--- config.mk ---
export PLATFORM = asap7
export DESIGN_NAME = seq_chunk_adder
export DESIGN_NICKNAME = d
export VERILOG_FILES = /design/src/rtl/adder_pkg.sv /design/src/rtl/adder_chunk.sv /design/src/rtl/seq_chunk_adder.sv
export SDC_FILE = /design/constraint.sdc
export NUM_CORES = 1
export LEC_CHECK = 0
export ABC_AREA = 1
export ABC_CLOCK_PERIOD_IN_PS = 840
export BUFFER_PORTS_ARGS = -buffer_cell BUFx2_ASAP7_75t_R
export CORE_MARGIN = 1.2
export CORE_UTILIZATION = 45
export CORNER = TC
export DETAILED_ROUTE_END_ITERATION = 7
export GPL_ROUTABILITY_DRIVEN = 0
export GPL_TIMING_DRIVEN = 0
export PLACE_DENSITY_LB_ADDON = 0.08
export SETUP_SLACK_MARGIN = 10.0
export SLEW_MARGIN = 20
export SYNTH_ARGS = -nofsm -noshare
export SYNTH_HDL_FRONTEND = slang
export SYNTH_HIERARCHICAL = 1
export SYNTH_MINIMUM_KEEP_SIZE = 0
export SYNTH_SLANG_ARGS = --single-unit
--- constraint.sdc ---
# times in ps, capacitances in fF
create_clock -name clk_i -period 840 [get_ports clk_i]
set_input_delay 168 -clock clk_i [delete_from_list [all_inputs] [get_ports clk_i]]
set_output_delay 168 -clock clk_i [all_outputs]
set_load 10 [all_outputs]
--- src/rtl/adder_pkg.sv ---
// Shared types and helpers for the sequential adder and the ALU that reuses it.
package adder_pkg;

    typedef enum logic [1:0] {
        IDLE = 2'd0,
        CALC = 2'd1,
        DONE = 2'd2
    } state_t;

    // Signed overflow: operands agree in sign but the result does not.
    function automatic logic signed_overflow(
        input logic a_msb,
        input logic b_msb,
        input logic s_msb
    );
        return (a_msb == b_msb) && (s_msb != a_msb);
    endfunction

endpackage

--- src/rtl/adder_chunk.sv ---
// Combinational CHUNK-bit slice adder; time-multiplexed over the operand by the parent.
module adder_chunk #(
    parameter int CHUNK = 8
) (
    input  logic [CHUNK-1:0] i_a,
    input  logic [CHUNK-1:0] i_b,
    input  logic             i_carry,
    output logic [CHUNK-1:0] o_sum,
    output logic             o_carry
);

    logic [CHUNK:0] w_total;

    always_comb begin
        w_total = {1'b0, i_a} + {1'b0, i_b} + {{CHUNK{1'b0}}, i_carry};
    end

    assign o_sum   = w_total[CHUNK-1:0];
    assign o_carry = w_total[CHUNK];

endmodule

--- src/rtl/seq_chunk_adder.sv ---
// Multi-cycle adder/subtractor: one CHUNK-bit slice per clock, carry rippled through a register,
// valid/ready handshakes on both operand and result sides.
module seq_chunk_adder
    import adder_pkg::*;
#(
    parameter int WIDTH = 32,
    parameter int CHUNK = 8
) (
    input  logic             clk_i,
    input  logic             rst_i,
    input  logic             valid_i,
    output logic             ready_o,
    input  logic [WIDTH-1:0] a_i,
    input  logic [WIDTH-1:0] b_i,
    input  logic             carry_i,
    input  logic             sub_i,
    output logic             valid_o,
    input  logic             ready_i,
    output logic [WIDTH-1:0] sum_o,
    output logic             carry_o,
    output logic             overflow_o
);

    localparam int N  = WIDTH / CHUNK;
    localparam int CW = (N > 1) ? $clog2(N) : 1;

    if ((WIDTH % CHUNK) != 0 || CHUNK < 1 || CHUNK > WIDTH) begin : g_bad_params
        $error("seq_chunk_adder: WIDTH must be a non-zero multiple of CHUNK");
    end

    state_t            r_state;
    state_t            w_next;
    logic [CW-1:0]     r_cnt;
    logic [WIDTH-1:0]  r_a;
    logic [WIDTH-1:0]  r_b;
    logic [WIDTH-1:0]  r_sum;
    logic              r_carry;
    logic              r_carry_out;
    logic              r_ovf;

    int unsigned       w_base;
    logic              w_last;
    logic [CHUNK-1:0]  w_a_slice;
    logic [CHUNK-1:0]  w_b_slice;
    logic [CHUNK-1:0]  w_sum_slice;
    logic              w_carry_slice;

    always_comb begin
        w_base    = int'(r_cnt) * CHUNK;
        w_last    = (r_cnt == CW'(N - 1));
        w_a_slice = r_a[w_base +: CHUNK];
        w_b_slice = r_b[w_base +: CHUNK];
    end

    adder_chunk #(.CHUNK(CHUNK)) u_chunk (
        .i_a     (w_a_slice),
        .i_b     (w_b_slice),
        .i_carry (r_carry),
        .o_sum   (w_sum_slice),
        .o_carry (w_carry_slice)
    );

    always_comb begin
        w_next  = r_state;
        ready_o = 1'b0;
        valid_o = 1'b0;
        case (r_state)
            IDLE: begin
                ready_o = 1'b1;
                if (valid_i) w_next = CALC;
            end
            CALC: begin
                if (w_last) w_next = DONE;
            end
            DONE: begin
                valid_o = 1'b1;
                if (ready_i) w_next = IDLE;
            end
            default: w_next = IDLE;
        endcase
    end

    always_ff @(posedge clk_i) begin
        if (rst_i) r_state <= IDLE;
        else       r_state <= w_next;
    end

    // Subtraction is folded in at accept time, so CALC only ever adds.
    always_ff @(posedge clk_i) begin
        if (rst_i) begin
            r_cnt       <= '0;
            r_a         <= '0;
            r_b         <= '0;
            r_carry     <= 1'b0;
            r_sum       <= '0;
            r_carry_out <= 1'b0;
            r_ovf       <= 1'b0;
        end else begin
            case (r_state)
                IDLE: begin
                    if (valid_i) begin
                        r_a     <= a_i;
                        r_b     <= sub_i ? ~b_i : b_i;
                        r_carry <= carry_i ^ sub_i;
                        r_cnt   <= '0;
                    end
                end
                CALC: begin
                    r_sum[w_base +: CHUNK] <= w_sum_slice;
                    r_carry                <= w_carry_slice;
                    if (w_last) begin
                        r_carry_out <= w_carry_slice;
                        r_ovf       <= signed_overflow(r_a[WIDTH-1], r_b[WIDTH-1],
                                                       w_sum_slice[CHUNK-1]);
                    end else begin
                        r_cnt <= r_cnt + 1'b1;
                    end
                end
                default: ;
            endcase
        end
    end

    assign sum_o      = r_sum;
    assign carry_o    = r_carry_out;
    assign overflow_o = r_ovf;

endmodule

=== Word level (Yosys, flattened, before mapping) ===
Cells that the tools add are included.

* Bits in registers: 103
* Latch bits: 0
* RAM bits: 0
* Memory bits (read-only): 0
* Input port bits: 70
* Output and inout bits: 36
* Logic and storage cells: 48
* Memories kept: 0

* Add/subtract/negate cells: 4
* $mul: 0
* Div/mod/pow operators: 0
* Order comparisons: 0
* Equality and inequality tests: 9
* Shift operators: 4
* Muxes and demuxes: 13
* Bitwise gates (word level): 2
* Reduce and logical (&&, ||, !) cells: 8

{| class="wikitable"
|+ Operators with widths
! cell !! number
|-
| $shiftx A32 B6 Y8 || 2
|-
| $neg A5 Y34 || 1
|-
| $shift A8 B34 Y32 const A || 1
|-
| $shiftx A8 B34 Y32 || 1
|-
| $bwmux W32 || 1
|-
| $mux W32 || 1
|-
| $not A32 Y32 || 1
|-
| $mux W2 || 5
|-
| $add A8 B8 Y9 || 1
|-
| $add A9 B1 Y9 || 1
|-
| $ne A2 B2 Y1 const B || 4
|-
| $pmux W2 S3 || 1
|-
| $reduce_and A2 Y1 || 3
|-
| $reduce_and A3 Y1 || 2
|-
| $eq A2 B2 Y1 const B || 2
|-
| $pmux W2 S2 || 1
|-
| $mux W1 || 3
|-
| $add A2 B1 Y2 const B || 1
|-
| $eq A2 B1 Y1 const B || 1
|-
| $logic_not A2 Y1 || 1
|-
| $pmux W1 S2 || 1
|-
| $reduce_bool A2 Y1 || 1
|-
| $eq A1 B1 Y1 || 1
|-
| $logic_and A1 B1 Y1 || 1
|-
| other kinds (2) || 2
|}

=== Depth between registers and ports, before layout ===
Gate-level depths: netlist of the first run.

* Depth after elaboration: 5
* Mapped depth: 17
* Mapped depth without buffers: 16

=== By module ===
Netlist of the first run, hierarchy kept.

{| class="wikitable"
|+ Modules (own cells, without submodules)
! module !! instances !! cells an instance !! area each (um2) !! sequential area each (um2)
|-
| seq_chunk_adder || 1 || 540 || 76.166 || 30.035
|-
| adder_chunk || 1 || 75 || 8.500 || 0.000
|}

=== Worst setup path before layout of the first run ===
Ideal clock, no wire load.

* Path kind: register to register
* Start: reg r_cnt[0]
* End: reg r_sum[14], in the netlist sum_o[14]
* Setup time: 21.6 ps
* Data arrival time: 427.7 ps
* Data required time: 818.4 ps
* Path slack: 390.7 ps
* Cell stages (with the launch flop): 16
* Buffers on the path: 1
* Clock period less this slack: 449.3 ps
* Path through: DFFHQNx1 -> INVx3 -> NAND2x2 -> BUFx2 -> OA22x2 -> NAND2x1 -> FAx1 -> INVx2 -> FAx1 -> INVx1 -> NAND3x1 -> NAND3x1 -> NAND2x2 -> INVx1 -> OR3x1 -> AOI21x1

* Word-level cells in the longest chain between the ends: 5
* Elaborated cells on any way between the ends: 8
* Classes of those cells: add/sub (3); shift (4); mux (1)

{| class="wikitable"
|+ Ends and longest elaborated chain
! item !! line !! RTL
|-
| from (decl) || seq_chunk_adder.sv:33 || <nowiki>logic [CW-1:0] r_cnt;</nowiki>
|-
| from (signal assigned) || seq_chunk_adder.sv:116 || <nowiki>r_cnt <= r_cnt + 1'b1;</nowiki>
|-
| $shiftx A32 B6 Y8 || seq_chunk_adder.sv:52 || <nowiki>w_b_slice = r_b[w_base +: CHUNK];</nowiki>
|-
| named net w_b_slice[0] || seq_chunk_adder.sv:44 || <nowiki>logic [CHUNK-1:0] w_b_slice;</nowiki>
|-
| $add A8 B8 Y9 || adder_chunk.sv:15 || <nowiki>w_total = {1'b0, i_a} + {1'b0, i_b} + {{CHUNK{1'b0}}, i_carry};</nowiki>
|-
| $add A9 B1 Y9 || adder_chunk.sv:15 ||
|-
| named net w_sum_slice[6] || seq_chunk_adder.sv:45 || <nowiki>logic [CHUNK-1:0] w_sum_slice;</nowiki>
|-
| $shiftx A8 B34 Y32 || seq_chunk_adder.sv:109 || <nowiki>r_sum[w_base +: CHUNK] <= w_sum_slice;</nowiki>
|-
| $bwmux W32 || seq_chunk_adder.sv:109 ||
|-
| to (signal, indexed assignment) || seq_chunk_adder.sv:109 ||
|-
| to (decl) || seq_chunk_adder.sv:36 || <nowiki>logic [WIDTH-1:0] r_sum;</nowiki>
|}

The timed path passes the listed nets, and every way through them passes these cells.
A chain may end at the register's enable or synchronous reset.

=== Worst setup path after layout of the first run ===
Ends and elaborated chain as after synthesis.

==> flow_summary.rst, run 1 <==
.. list-table::
   :header-rows: 1

   * - Metric
     - Value
   * - CTS buffer count
     - 9
   * - Worst-path cell with the longest stage delay
     - DFFHQNx1_ASAP7_75t_R
   * - Wire length on M2
     - 770 um
   * - Count of cells along the worst register-to-register path
     - 15
   * - Power dissipated by switching net loads
     - roughly 0.12 mW
   * - Bufs and invs on worst path
     - 5
   * - Setup Skew
     - 5.43 ps
   * - Cell at the root of the clock tree
     - BUFx4_ASAP7_75t_R
   * - Hold-critical path endpoint
     - r_a[25]
   * - Core outline area
     - 184 um^2
   * - Max-slew headroom
     - 0.765
   * - Share of final-layout standard cells stronger than drive strength 1
     - 0.429
   * - Cell type with the highest aggregate area in the netlist
     - DFFHQNx1_ASAP7_75t_R
   * - Maximum vdd drop
     - 1.04 mV
   * - All-Layer GR Usage
     - 0.0844
   * - CTS tree
     - built
   * - Max-capacitance violation count
     - 0
   * - Die extent in x
     - 16.1 um
   * - Count of unique library cells instantiated by Yosys
     - 34
   * - Cells along the critical path
     - INVx3 -> NAND2x2 -> BUFx2 -> OA22x2 -> NAND2x1 -> FAx1 -> INVx2 -> FAx1 -> INVx1 -> NAND3x1 -> NAND3x1 -> NAND2x2 -> INVx1 -> OR3x1 -> AOI21x1
   * - Number of setup violations in the final report
     - 0
   * - Startpoint class of the critical path
     - flop
   * - Starting utilization of the core area
     - 0.459
   * - Post-CTS resize count
     - 0
   * - N_diodes
     - 0
   * - Post-Synthesis Cells
     - 615
   * - Footprint of the multi-input gates
     - 48.0 um^2
   * - Internal power summed over all cells
     - approximately 0.23 mW
   * - Initial DRC count
     - 107
   * - Highest metal layer with signal wires
     - M5
   * - M3 wire length
     - 851 um
   * - DRC
     - 0
   * - Post-Syn Area per Cell
     - between 0.1 and 0.15 um^2
   * - Most used standard cells in the synthesized netlist
     - DFFHQNx1_ASAP7_75t_R (103), AOI21x1_ASAP7_75t_R (70), INVx1_ASAP7_75t_R (60), NAND2x1_ASAP7_75t_R (50), XNOR2x2_ASAP7_75t_R (34)
   * - Transition time of the tightest slew-check pin
     - 75.1 ps
   * - M4 wire len
     - 134 um
   * - Clock Tree Buf Depth
     - 2
   * - Cell area after placement
     - 95.1 um^2
   * - Fillers
     - 953
   * - Wire length of the first global-routing pass
     - 2800 um
   * - # nets final
     - approximately 800
   * - Detailed-route vias per instance
     - slightly below 7
   * - Min Clock Period, post-route
     - 516 ps
   * - Post-DR wirelength/cell
     - 2.17 um
   * - Count of port buffers added during placement
     - 103
   * - DR pass1 iterations
     - 3
   * - Result of the run
     - finished clean
   * - Worst stage delay on the critical path
     - 83 ps
   * - Endpoints failing hold
     - 0
   * - CP arrival
     - 569 ps
   * - Largest net degree at the start of global routing
     - 16
   * - Top-Level Pins
     - 106
   * - RSZ-0062 raised after global routing
     - no
   * - Cell row count
     - 50
   * - Area of the die
     - approximately 260 um^2
   * - Kind of end point of the critical path
     - flop
   * - Via total after detailed routing
     - roughly 5600
   * - H-tree lvl count
     - 3
   * - Max Fclk
     - roughly 1900 MHz
   * - Die Y
     - roughly 16 um
   * - Number of synthesized register bits
     - 103
   * - Layout overhead on the synthesized area
     - 14.1%
   * - DRT Wirelength
     - 1810 um
   * - Net switching share of the total power
     - 0.337
   * - Top-area cell type share of the netlist area
     - 0.355
   * - Combinational group share of total power
     - 0.305
   * - Number of nets in the synthesized netlist
     - 687
   * - Fin. max-slew vios
     - 0
   * - Final worst path period share
     - 0.615
   * - Top_reg_cell synth
     - DFFHQNx1_ASAP7_75t_R
   * - HPWL after detailed placement
     - 1460 um
   * - WS Path Type
     - flop to flop
   * - Part of the total power dissipated in sequential elements
     - 0.477
   * - Power density over the cells
     - 3570 nW/um^2
   * - Count of antenna-violating nets left after detailed routing
     - 0
   * - Worst R2R Setup Slack
     - 324 ps
   * - Sequential-to-total area share from yosys stat
     - 0.355
   * - HP Class
     - flop to flop
   * - Total gr overflow
     - 0
   * - Largest fanout of any net on the critical path
     - 10
   * - Post-route cell area
     - 96.6 um^2
   * - Register area
     - 30.0 um^2
   * - Synth area leaders
     - DFFHQNx1_ASAP7_75t_R (35%), AOI21x1_ASAP7_75t_R (9.6%), XNOR2x2_ASAP7_75t_R (6.4%)
   * - Proportion of register bits with asynchronous set or reset after synthesis
     - 0
   * - Count of synthesis-stage warnings from yosys
     - 33
   * - End of the worst register-to-register path
     - sum_o[14]
   * - Hold buffers post-CTS
     - 0
   * - Standby leakage power
     - 80.1 nW
   * - Total negative setup slack
     - 0 ps
   * - Data required time at the worst endpoint
     - 893 ps
   * - TritonCTS Sinks
     - between 100 and 150
   * - Clock network fraction of design power
     - 0.218
   * - CTS clk-pin slew, worst paths
     - 31 ps
   * - Number of cells traversed by the worst hold path
     - 1
   * - Synthesized cell area
     - 84.7 um^2
   * - Crit Reg-Reg Startpoint
     - r_cnt[0]
   * - Post-CTS Setup Bufs
     - 0
   * - Top cell family by delay on the critical path
     - buffers and inverters
   * - Vias in the first global route
     - ~5400
   * - Clk Latency, worst-skew pair
     - 67 ps
   * - HP Start
     - r_a[25]
   * - Most frequent cell after synthesis
     - DFFHQNx1_ASAP7_75t_R
area by class of cell:
| cell class | count | share of cell area |
|---|---|---|
| multi-input combinational | 403 | 0.497 |
| clock buffer | 14 | 0.0137 |
| timing repair buffer | 103 | 0.0777 |
| clock inverter | 2 | 0.00196 |
| sequential | 103 | 0.311 |
| tap | 100 | 0.0302 |
| buffer | 41 | 0.0361 |
| inverter | 68 | 0.0326 |
flip-flops by register name, summed over array words and instances (netlist names):
| register | count |
|---|---|
| carry_o | 1 |
| r_b | 32 |
| overflow_o | 1 |
| r_carry | 1 |
| r_cnt | 2 |
| r_state | 2 |
| sum_o | 32 |
| r_a | 32 |
cells by family after synthesis:
group	after synthesis	synth area share
AND/OR/NAND/NOR	148	0.169
buffers and inverters	109	0.0784
adder cells (fa/ha/maj)	2	0.00482
flip-flops	103	0.355
XOR/XNOR	47	0.0897
AO/OA/AOI/OAI	206	0.303
through the flow:
| step | power, mW | hold slack, ps | setup slack, ps | std cells | utilization |
|---|---|---|---|---|---|
| after floorplan | 0.256 | 50.6 | 391 | 615 | - |
| after global placement | 0.275 | 52.2 | 330 | 818 | 0.516 |
| after detailed placement | 0.276 | 52.4 | 328 | 818 | 0.516 |
| after CTS | 0.346 | 51.7 | 324 | 834 | 0.524 |
| after global routing | 0.355 | 54.4 | 304 | 834 | 0.524 |
| final | 0.344 | 52.1 | 324 | 834 | 0.524 |
power groups by stage:
stage	logic, mW	clock network [mW]	registers (mW)
after floorplan	0.0867	0	0.169
after global placement	0.104	0	0.170
after detailed placement	0.105	0	0.170
after CTS	0.106	0.0760	0.164
after global routing	0.110	0.0802	0.165
final	0.105	0.0752	0.164
per-layer routing:
layer / track usage / vias up
M1: - / 2270
M2: 0.194 / 3081
M3: 0.165 / 219
M4: 0.0302 / 53
M5: 0.0210 / 0
M6: 0 / 0
M7: 0 / -
worst max path at each step:
stage,endpoint,slack (ps),start,depth (start not counted)
floorplan,sum_o[14],391,r_cnt[0],15
global placement,sum_o[14],330,r_cnt[0],15
detailed placement,sum_o[14],328,r_cnt[0],15
CTS,sum_o[14],324,r_cnt[0],15
global route,sum_o[14],304,r_cnt[0],15
finish,sum_o[14],324,r_cnt[0],15
placed cells by master, fill, tap and decap left out, types with 2 or more instances in the layout:
| cell | count |
|---|---|
| AND2x2_ASAP7_75t_R | 31 |
| AND3x1_ASAP7_75t_R | 3 |
| AND3x2_ASAP7_75t_R | 8 |
| AO21x1_ASAP7_75t_R | 24 |
| AOI211x1_ASAP7_75t_R | 29 |
| AOI21x1_ASAP7_75t_R | 70 |
| AOI22x1_ASAP7_75t_R | 3 |
| BUFx2_ASAP7_75t_R | 130 |
| BUFx3_ASAP7_75t_R | 13 |
| BUFx4_ASAP7_75t_R | 9 |
| BUFx4f_ASAP7_75t_R | 3 |
| BUFx6f_ASAP7_75t_R | 3 |
| DFFHQNx1_ASAP7_75t_R | 103 |
| FAx1_ASAP7_75t_R | 2 |
| INVx1_ASAP7_75t_R | 60 |
| INVx2_ASAP7_75t_R | 5 |
| INVx3_ASAP7_75t_R | 3 |
| NAND2x1_ASAP7_75t_R | 50 |
| NAND2x2_ASAP7_75t_R | 6 |
| NAND3x1_ASAP7_75t_R | 5 |
| NOR2x1_ASAP7_75t_R | 12 |
| NOR2x2_ASAP7_75t_R | 4 |
| OA21x2_ASAP7_75t_R | 22 |
| OA22x2_ASAP7_75t_R | 30 |
| OAI21x1_ASAP7_75t_R | 27 |
| OR3x1_ASAP7_75t_R | 26 |
| XNOR2x1_ASAP7_75t_R | 2 |
| XNOR2x2_ASAP7_75t_R | 34 |
| XOR2x1_ASAP7_75t_R | 2 |
| XOR2x2_ASAP7_75t_R | 9 |
(Power assumes the default switching activity.)
==> run 2, diff against run 1 <==
--- a/config.mk
+++ b/config.mk
@@ -6,7 +6,7 @@
 export NUM_CORES = 1
 export LEC_CHECK = 0
 export ABC_AREA = 1
-export ABC_CLOCK_PERIOD_IN_PS = 840
+export ABC_CLOCK_PERIOD_IN_PS = 440
 export BUFFER_PORTS_ARGS = -buffer_cell BUFx2_ASAP7_75t_R
 export CORE_MARGIN = 1.2
 export CORE_UTILIZATION = 45
==> constraint.sdc (replaced) <==
# times in ps, capacitances in fF
create_clock -name clk_i -period 440 [get_ports clk_i]
set_input_delay 88 -clock clk_i [delete_from_list [all_inputs] [get_ports clk_i]]
set_output_delay 88 -clock clk_i [all_outputs]
set_load 10 [all_outputs]
==> flow_summary.rst, run 2 (synthesis results as in run 1) <==
.. list-table::
   :header-rows: 1

   * - Metric
     - Value
   * - Number of cells traversed by the worst hold path
     - 3 (+2)
   * - Startpoint class of the critical path
     - flop
   * - Largest fanout of any net on the critical path
     - 4 (-6)
   * - Share of final-layout standard cells stronger than drive strength 1
     - 0.473 (+0.0438)
   * - Crit path setup slack, layout
     - 5.91 ps (-318 ps)
   * - Detailed-route vias per instance
     - 6.60 (-2.1%)
   * - HP Class
     - input port to flop
   * - Die Y
     - 16.1 um (unchanged)
   * - Max-slew headroom
     - 0.760 (-0.00518)
   * - Cell at the root of the clock tree
     - BUFx4_ASAP7_75t_R
   * - RSZ-0062 raised after global routing
     - yes
   * - Data required time at the worst endpoint
     - 493 ps (-400 ps)
   * - Maximum vdd drop
     - 2.66 mV (+160%)
   * - Total negative setup slack
     - 0 ps (unchanged)
   * - Count of antenna-violating nets left after detailed routing
     - 0 (unchanged)
   * - Post-DR wirelength/cell
     - 2.12 um (-2.4%)
   * - DR pass1 iterations
     - 4 (+1)
   * - CTS tree
     - built
   * - Cell area after placement
     - 95.4 um^2 (+0.29%)
   * - Crit Reg-Reg Startpoint
     - r_cnt[0]
   * - Hold-critical path endpoint
     - r_a[29]
   * - Worst setup timing slack at the placement stage
     - -39.1 ps (-367 ps)
   * - Global Route M2 Usage
     - 0.203 (+0.00883)
   * - Initial DRC count
     - 103 (-3.7%)
   * - Core Util, Final
     - 0.549 (+0.0250)
   * - Count of port buffers added during placement
     - 103 (unchanged)
   * - Wire length of the first global-routing pass
     - 2850 um (+1.6%)
   * - Placed Instances
     - 818 (unchanged)
   * - Top-Level Pins
     - 106 (unchanged)
   * - CTS clk-pin slew, worst paths
     - 32 ps (about the same)
   * - Register area
     - 30.1 um^2 (about the same)
   * - Total Power
     - 0.727 mW (+110%)
   * - # nets final
     - 826 (+3.1%)
   * - Area of the die
     - 260 um^2 (unchanged)
   * - Setup Skew
     - 4.70 ps (-0.727 ps)
   * - CP arrival
     - 487 ps (-82 ps)
   * - DRC
     - 0 (unchanged)
   * - Max-capacitance violation count
     - 0 (unchanged)
   * - Clock Tree Buf Depth
     - 2 (unchanged)
   * - Standby leakage power
     - 88.7 nW (+11%)
   * - Worst hold-check slack
     - 36.8 ps (-15.3 ps)
   * - Peak-usage layer in the global routing report
     - M2
   * - Largest net degree at the start of global routing
     - 18 (+2)
   * - Vias in the first global route
     - 5477 (+1.3%)
   * - Starting utilization of the core area
     - 0.459 (unchanged)
   * - Cell row count
     - 50 (unchanged)
   * - HP Start
     - a_i[29]
   * - Hold buffers post-CTS
     - 0 (unchanged)
   * - Fin. max-slew vios
     - 0 (unchanged)
   * - Layout overhead on the synthesized area
     - 19.5%
   * - HPWL after detailed placement
     - 1420 um (-2.3%)
   * - Min Clock Period, post-route
     - 434 ps (-82.1 ps)
   * - Final worst path period share
     - 0.987 (+0.372)
   * - N_diodes
     - 0 (unchanged)
   * - Leading cell type in the layout, fill and taps excluded
     - BUFx2_ASAP7_75t_R
   * - WS Path Type
     - flop to flop
   * - Total gr overflow
     - 0 (unchanged)
   * - Count of cells along the worst register-to-register path
     - 15 (unchanged)
   * - Post-route cell area
     - 101 um^2 (+4.8%)
   * - TritonCTS Sinks
     - 103 (unchanged)
   * - Worst R2R Setup Slack
     - 6 ps (-318 ps)
   * - DRT Wirelength
     - 1820 um (+0.55%)
   * - Clk Latency, worst-skew pair
     - 67 ps (about the same)
   * - Number of setup violations in the final report
     - 0 (unchanged)
   * - M4 track utilization from global routing
     - 0.0218 (-0.00837)
   * - Max Fclk
     - 2300 MHz (+19%)
   * - Die extent in x
     - 16.1 um (unchanged)
   * - Fin cells
     - 859 (+3.0%)
   * - Commonest non-fill, non-tap cells in the layout
     - BUFx2_ASAP7_75t_R (122), DFFHQNx1_ASAP7_75t_R (101), AOI21x1_ASAP7_75t_R (70)
   * - CTS buffer count
     - 9 (unchanged)
   * - M3 demand-to-capacity share in global routing
     - 0.168 (+0.00310)
   * - Result of the run
     - finished clean
   * - Footprint of the multi-input gates
     - 48.6 um^2 (+1.3%)
   * - Transition time of the tightest slew-check pin
     - 76.7 ps (+1.66 ps)
   * - Endpoints failing hold
     - 0 (unchanged)
   * - H-tree lvl count
     - 3 (unchanged)
   * - Fillers
     - 1002 (+5.1%)
   * - All-Layer GR Usage
     - 0.0862 (+0.00177)
   * - Power density over the cells
     - 7180 nW/um^2 (+100%)
   * - End of the worst register-to-register path
     - sum_o[14]
   * - Via total after detailed routing
     - 5671 (+0.85%)
   * - Core outline area
     - 184 um^2 (unchanged)
   * - Kind of end point of the critical path
     - flop
[run 2: changes by cell type in the layout (fill, tap and decap cells not counted), moves of 2 or more]
cell	change
BUFx3_ASAP7_75t_R	+21
NAND2x1_ASAP7_75t_R	-11
NAND2x2_ASAP7_75t_R	+11
BUFx2_ASAP7_75t_R	-8
BUFx6f_ASAP7_75t_R	+8
INVx1_ASAP7_75t_R	-6
INVx2_ASAP7_75t_R	+4
BUFx24_ASAP7_75t_R	+2
DFFHQNx1_ASAP7_75t_R	-2
DFFHQNx2_ASAP7_75t_R	+2
[run 2: metal layers]
| layer | part of all wire | routed length (um) |
|---|---|---|
| M3 | 0.47 | 847 |
| M2 | 0.42 | 762 |
| M6 | 0 | 0 |
| M5 | 0.036 | 65 |
| M7 | 0 | 0 |
| M4 | 0.079 | 144 |
[run 2: worst max-delay path: stages (launching register included)]
cell and delay, ps:
DFFHQNx2_ASAP7_75t_R 76, BUFx6f_ASAP7_75t_R 26, NAND2x2_ASAP7_75t_R 18, BUFx3_ASAP7_75t_R 23, OA22x2_ASAP7_75t_R 26, NAND2x2_ASAP7_75t_R 11, FAx1_ASAP7_75t_R 34, INVx2_ASAP7_75t_R 22
FAx1_ASAP7_75t_R 38, INVx1_ASAP7_75t_R 30, NAND3x1_ASAP7_75t_R 22, NAND3x1_ASAP7_75t_R 16, NAND2x2_ASAP7_75t_R 17, INVx3_ASAP7_75t_R 12, OR3x1_ASAP7_75t_R 33, AOI21x1_ASAP7_75t_R 13
[run 2: area by class of cell]
| type | count | area share |
|---|---|---|
| tap | 100 | 0.0288 |
| clock inverter | 3 | 0.00490 |
| sequential | 103 | 0.297 |
| clock buffer | 13 | 0.0209 |
| inverter | 68 | 0.0324 |
| buffer | 41 | 0.0373 |
| multi-input combinational | 403 | 0.481 |
| timing repair buffer | 128 | 0.0981 |
[run 2: worst max path at each step]
stage          cells after the start  startpoint  slack [ps]          to
5_1_grt                           15    r_cnt[0]          -5   sum_o[14]
3_3_place_gp                      14    r_cnt[0]         -37   sum_o[20]
2_1_floorplan                     17    r_cnt[0]          12  overflow_o
4_1_cts                           15    r_cnt[0]           4   sum_o[14]
3_5_place_dp                      14    r_cnt[0]         -39   sum_o[20]
6_report                          15    r_cnt[0]           6   sum_o[14]
[run 2: repair_timing]
action / in CTS / in global routing
gates cloned: 0 / 0
setup buffers: 21 / 4
resized for setup: 19 / 6
pin swaps: 12 / 21
endpoints found under the setup margin: 29 / 24
[run 2: power by group]
group | leakage (nW) | switching [mW] | internal (mW)
Clock | 3.30 | 0.0985 | 0.0999
Combinational | 62.2 | 0.123 | 0.0929
Sequential | 23.2 | 0.0125 | 0.300
==> run 3, diff against run 2 <==
--- a/config.mk
+++ b/config.mk
@@ -5,9 +5,9 @@
 export SDC_FILE = /design/constraint.sdc
 export NUM_CORES = 1
 export LEC_CHECK = 0
-export ABC_AREA = 1
 export ABC_CLOCK_PERIOD_IN_PS = 440
 export BUFFER_PORTS_ARGS = -buffer_cell BUFx2_ASAP7_75t_R
+export CAP_MARGIN = 30
 export CORE_MARGIN = 1.2
 export CORE_UTILIZATION = 45
 export CORNER = TC
==> flow_summary.rst, run 3 <==
.. list-table::
   :header-rows: 1

   * - Metric
     - Value
   * - Max Fclk
     - 2220 MHz (-3.4%)
   * - Startpoint class of the critical path
     - flop
   * - Power density over the cells
     - 7300 nW/um^2 (+1.6%)
   * - Number of synthesized register bits
     - 103 (unchanged)
   * - DR pass1 iterations
     - 4 (unchanged)
   * - Top-Level Pins
     - 106 (unchanged)
   * - Number of nets in the synthesized netlist
     - 691 (+0.58%)
   * - CTS tree
     - built
   * - Post-DR wirelength/cell
     - 2.03 um (-4.3%)
   * - Top-area cell type share of the netlist area
     - 0.374 (+0.0189)
   * - Commonest non-fill, non-tap cells in the layout
     - BUFx2_ASAP7_75t_R (122), DFFHQNx1_ASAP7_75t_R (103), NAND2x1_ASAP7_75t_R (100), OA211x2_ASAP7_75t_R (100), INVx1_ASAP7_75t_R (74)
   * - Top_reg_cell synth
     - DFFHQNx1_ASAP7_75t_R
   * - HP Class
     - input port to flop
   * - Count of port buffers added during placement
     - 104 (+0.97%)
   * - DRT Wirelength
     - 1720 um (-5.3%)
   * - N_diodes
     - 0 (unchanged)
   * - Total Power
     - 0.697 mW (-4.0%)
   * - Post-Synthesis Cells
     - 619 (+0.65%)
   * - Post-Syn Area per Cell
     - 0.130 um^2 (-5.7%)
   * - Count of antenna-violating nets left after detailed routing
     - 0 (unchanged)
   * - HPWL after detailed placement
     - 1320 um (-7.5%)
   * - Core outline area
     - 172 um^2 (-6.7%)
   * - Failing checks
     - setup timing
   * - Leading cell type in the layout, fill and taps excluded
     - BUFx2_ASAP7_75t_R
   * - Vias in the first global route
     - 5427 (-0.91%)
   * - Most frequent cell after synthesis
     - DFFHQNx1_ASAP7_75t_R
   * - Share of final-layout standard cells stronger than drive strength 1
     - 0.513 (+0.0403)
   * - Detailed-route vias per instance
     - 6.61 (about the same)
   * - Wire length of the first global-routing pass
     - 2650 um (-7.0%)
   * - Synthesized cell area
     - 80.4 um^2 (-5.0%)
   * - Final worst path period share
     - 1.02 (+0.0350)
   * - Max-slew headroom
     - 0.716 (-0.0441)
   * - Hold buffers post-CTS
     - 0 (unchanged)
   * - Worst-path cell with the longest stage delay
     - DFFHQNx1_ASAP7_75t_R
   * - TritonCTS Sinks
     - 103 (unchanged)
   * - Standby leakage power
     - 91.1 nW (+2.7%)
   * - Die extent in x
     - 15.8 um (-2.2%)
   * - Cells along the critical path
     - BUFx6f -> BUFx12f -> BUFx12f -> OA211x2 -> AO21x1 -> FAx1 -> INVx3 -> FAx1 -> INVx1 -> MAJx2 -> MAJx2 -> AO21x1 -> XOR2x2 -> AND2x2 -> OA21x2
   * - Total gr overflow
     - 0 (unchanged)
   * - Setup Skew
     - 5.91 ps (+1.20 ps)
   * - CP arrival
     - 505 ps (+18 ps)
   * - Data required time at the worst endpoint
     - 496 ps (+3 ps)
   * - Count of synthesis-stage warnings from yosys
     - 33 (unchanged)
   * - DRC
     - 0 (unchanged)
   * - Largest fanout of any net on the critical path
     - 7 (+3)
   * - Via total after detailed routing
     - 5615 (-0.99%)
   * - Maximum vdd drop
     - 2.54 mV (-4.2%)
   * - Crit path setup slack, layout
     - -9.48 ps (-15.4 ps)
   * - All-Layer GR Usage
     - 0.0842 (-0.00198)
   * - Number of setup violations in the final report
     - 3 (+3)
   * - Initial DRC count
     - 80 (-22%)
   * - Layout overhead on the synthesized area
     - 18.9%
   * - Starting utilization of the core area
     - 0.467 (+0.00792)
   * - Result of the run
     - finished with violations
   * - H-tree lvl count
     - 3 (unchanged)
   * - Worst setup timing slack at the placement stage
     - -38.9 ps (+0.105 ps)
   * - Die Y
     - 15.8 um (-2.2%)
   * - Endpoints failing hold
     - 0 (unchanged)
   * - # nets final
     - 821 (-0.61%)
   * - Most used standard cells in the synthesized netlist
     - DFFHQNx1_ASAP7_75t_R (103), NAND2x1_ASAP7_75t_R (100), OA211x2_ASAP7_75t_R (100), INVx1_ASAP7_75t_R (76), XOR2x2_ASAP7_75t_R (41)
   * - Worst stage delay on the critical path
     - 57 ps (-18 ps)
   * - Max-capacitance violation count
     - 0 (unchanged)
   * - Largest net degree at the start of global routing
     - 18 (unchanged)
   * - Min Clock Period, post-route
     - 449 ps (+15.4 ps)
   * - Transition time of the tightest slew-check pin
     - 90.9 ps (+14.1 ps)
   * - Fin. max-slew vios
     - 0 (unchanged)
   * - Clock Tree Buf Depth
     - 2 (unchanged)
   * - CTS buffer count
     - 9 (unchanged)
   * - Cell type with the highest aggregate area in the netlist
     - DFFHQNx1_ASAP7_75t_R
   * - Total negative setup slack
     - -22.9 ps (-22.9 ps)
   * - Proportion of register bits with asynchronous set or reset after synthesis
     - 0 (unchanged)
   * - CTS clk-pin slew, worst paths
     - 32 ps (about the same)
   * - Cell at the root of the clock tree
     - BUFx4_ASAP7_75t_R
   * - Kind of end point of the critical path
     - flop
   * - Area of the die
     - 249 um^2 (-4.3%)
   * - Synth area leaders
     - DFFHQNx1_ASAP7_75t_R (37%), OA211x2_ASAP7_75t_R (15%), NAND2x1_ASAP7_75t_R (11%)
   * - Cell row count
     - 48 (-4.0%)
   * - RSZ-0062 raised after global routing
     - yes
   * - Sequential-to-total area share from yosys stat
     - 0.374 (+0.0189)
   * - Top cell family by delay on the critical path
     - adder cells
   * - Count of unique library cells instantiated by Yosys
     - 32 (-5.9%)
   * - Clk Latency, worst-skew pair
     - 68 ps (about the same)
   * - WS Path Type
     - flop to flop
   * - Bufs and invs on worst path
     - 5 (unchanged)
-- run 3: worst paths after layout --
| check | startpoint | end | slack, ps | depth (start not counted) |
|---|---|---|---|---|
| worst max-delay path | r_cnt[0] | sum_o[22] | -9 | 15 |
| worst min-delay path | rst_i | r_state[1] | 34 | 2 |
| worst max register to register | r_cnt[0] | sum_o[22] | -9 | 15 |
| worst min register to register | overflow_o | overflow_o | 66 | 2 |
-- run 3: metal layers --
layer / wire (um) / GRT usage
M2: 704 / 0.188
M3: 801 / 0.166
M4: 139 / 0.0275
M5: 77 / 0.0283
M6: 0 / 0
M7: 0 / 0
-- run 3: where the power goes --
part / leakage [nW] / total, mW / internal, mW / switching [mW]
clock: 3.30 / 0.198 / 0.0998 / 0.0979
sequential: 23.1 / 0.314 / 0.299 / 0.0148
combinational: 64.7 / 0.186 / 0.0950 / 0.0905
-- run 3: kinds of logic (layout without fill, tap and decap cells) --
kind of cell             count (synthesis)  after routing  share of synthesized area
adder cells (fa/ha/maj)                  9              9                     0.0167
AO/OA/AOI/OAI                          160            160                      0.218
XOR/XNOR                                44             44                     0.0878
flip-flops                             103            103                      0.374
buffers and inverters                  125            260                      0.107
AND/OR/NAND/NOR                        178            178                      0.197
-- run 3: worst register-to-register path: cells and delay by family (launching register included) --
kind,cells,stage delay [ps]
fa+ha+maj,4,115
compound gates,4,103
buf+inv,5,96
flops,1,57
xor+xnor,1,42
simple gates,1,24
-- run 3: final cells by class --
type,count,area (um^2)
plain buffers,46,5.86
clock buffers,13,2.11
clock inverters,3,0.496
fillers,953,76.6
inverters,79,3.56
multi-input cells,391,41.8
flip-flops and latches,103,30.0
well taps,96,2.80
repair buffers,119,8.97
-- run 3: stage by stage --
step / util / hold slack, ps / std cells / instance area [um^2]
after floorplan: - / 64.4 / 619 / 80.6
after global placement: 0.529 / 66.7 / 819 / 91.0
after detailed placement: 0.529 / 66.4 / 819 / 91.0
after CTS: 0.554 / 31.1 / 849 / 95.4
after global routing: 0.555 / 28.8 / 850 / 95.6
final: 0.555 / 34.0 / 850 / 95.6
-- run 3: what timing repair did --
item / in CTS / in global routing
endpoints found under the hold margin: 0 / 0
gates cloned: 1 / 0
pin swaps: 4 / 9
endpoints found under the setup margin: 16 / 14
resized for setup: 11 / 4
setup buffers: 13 / 1
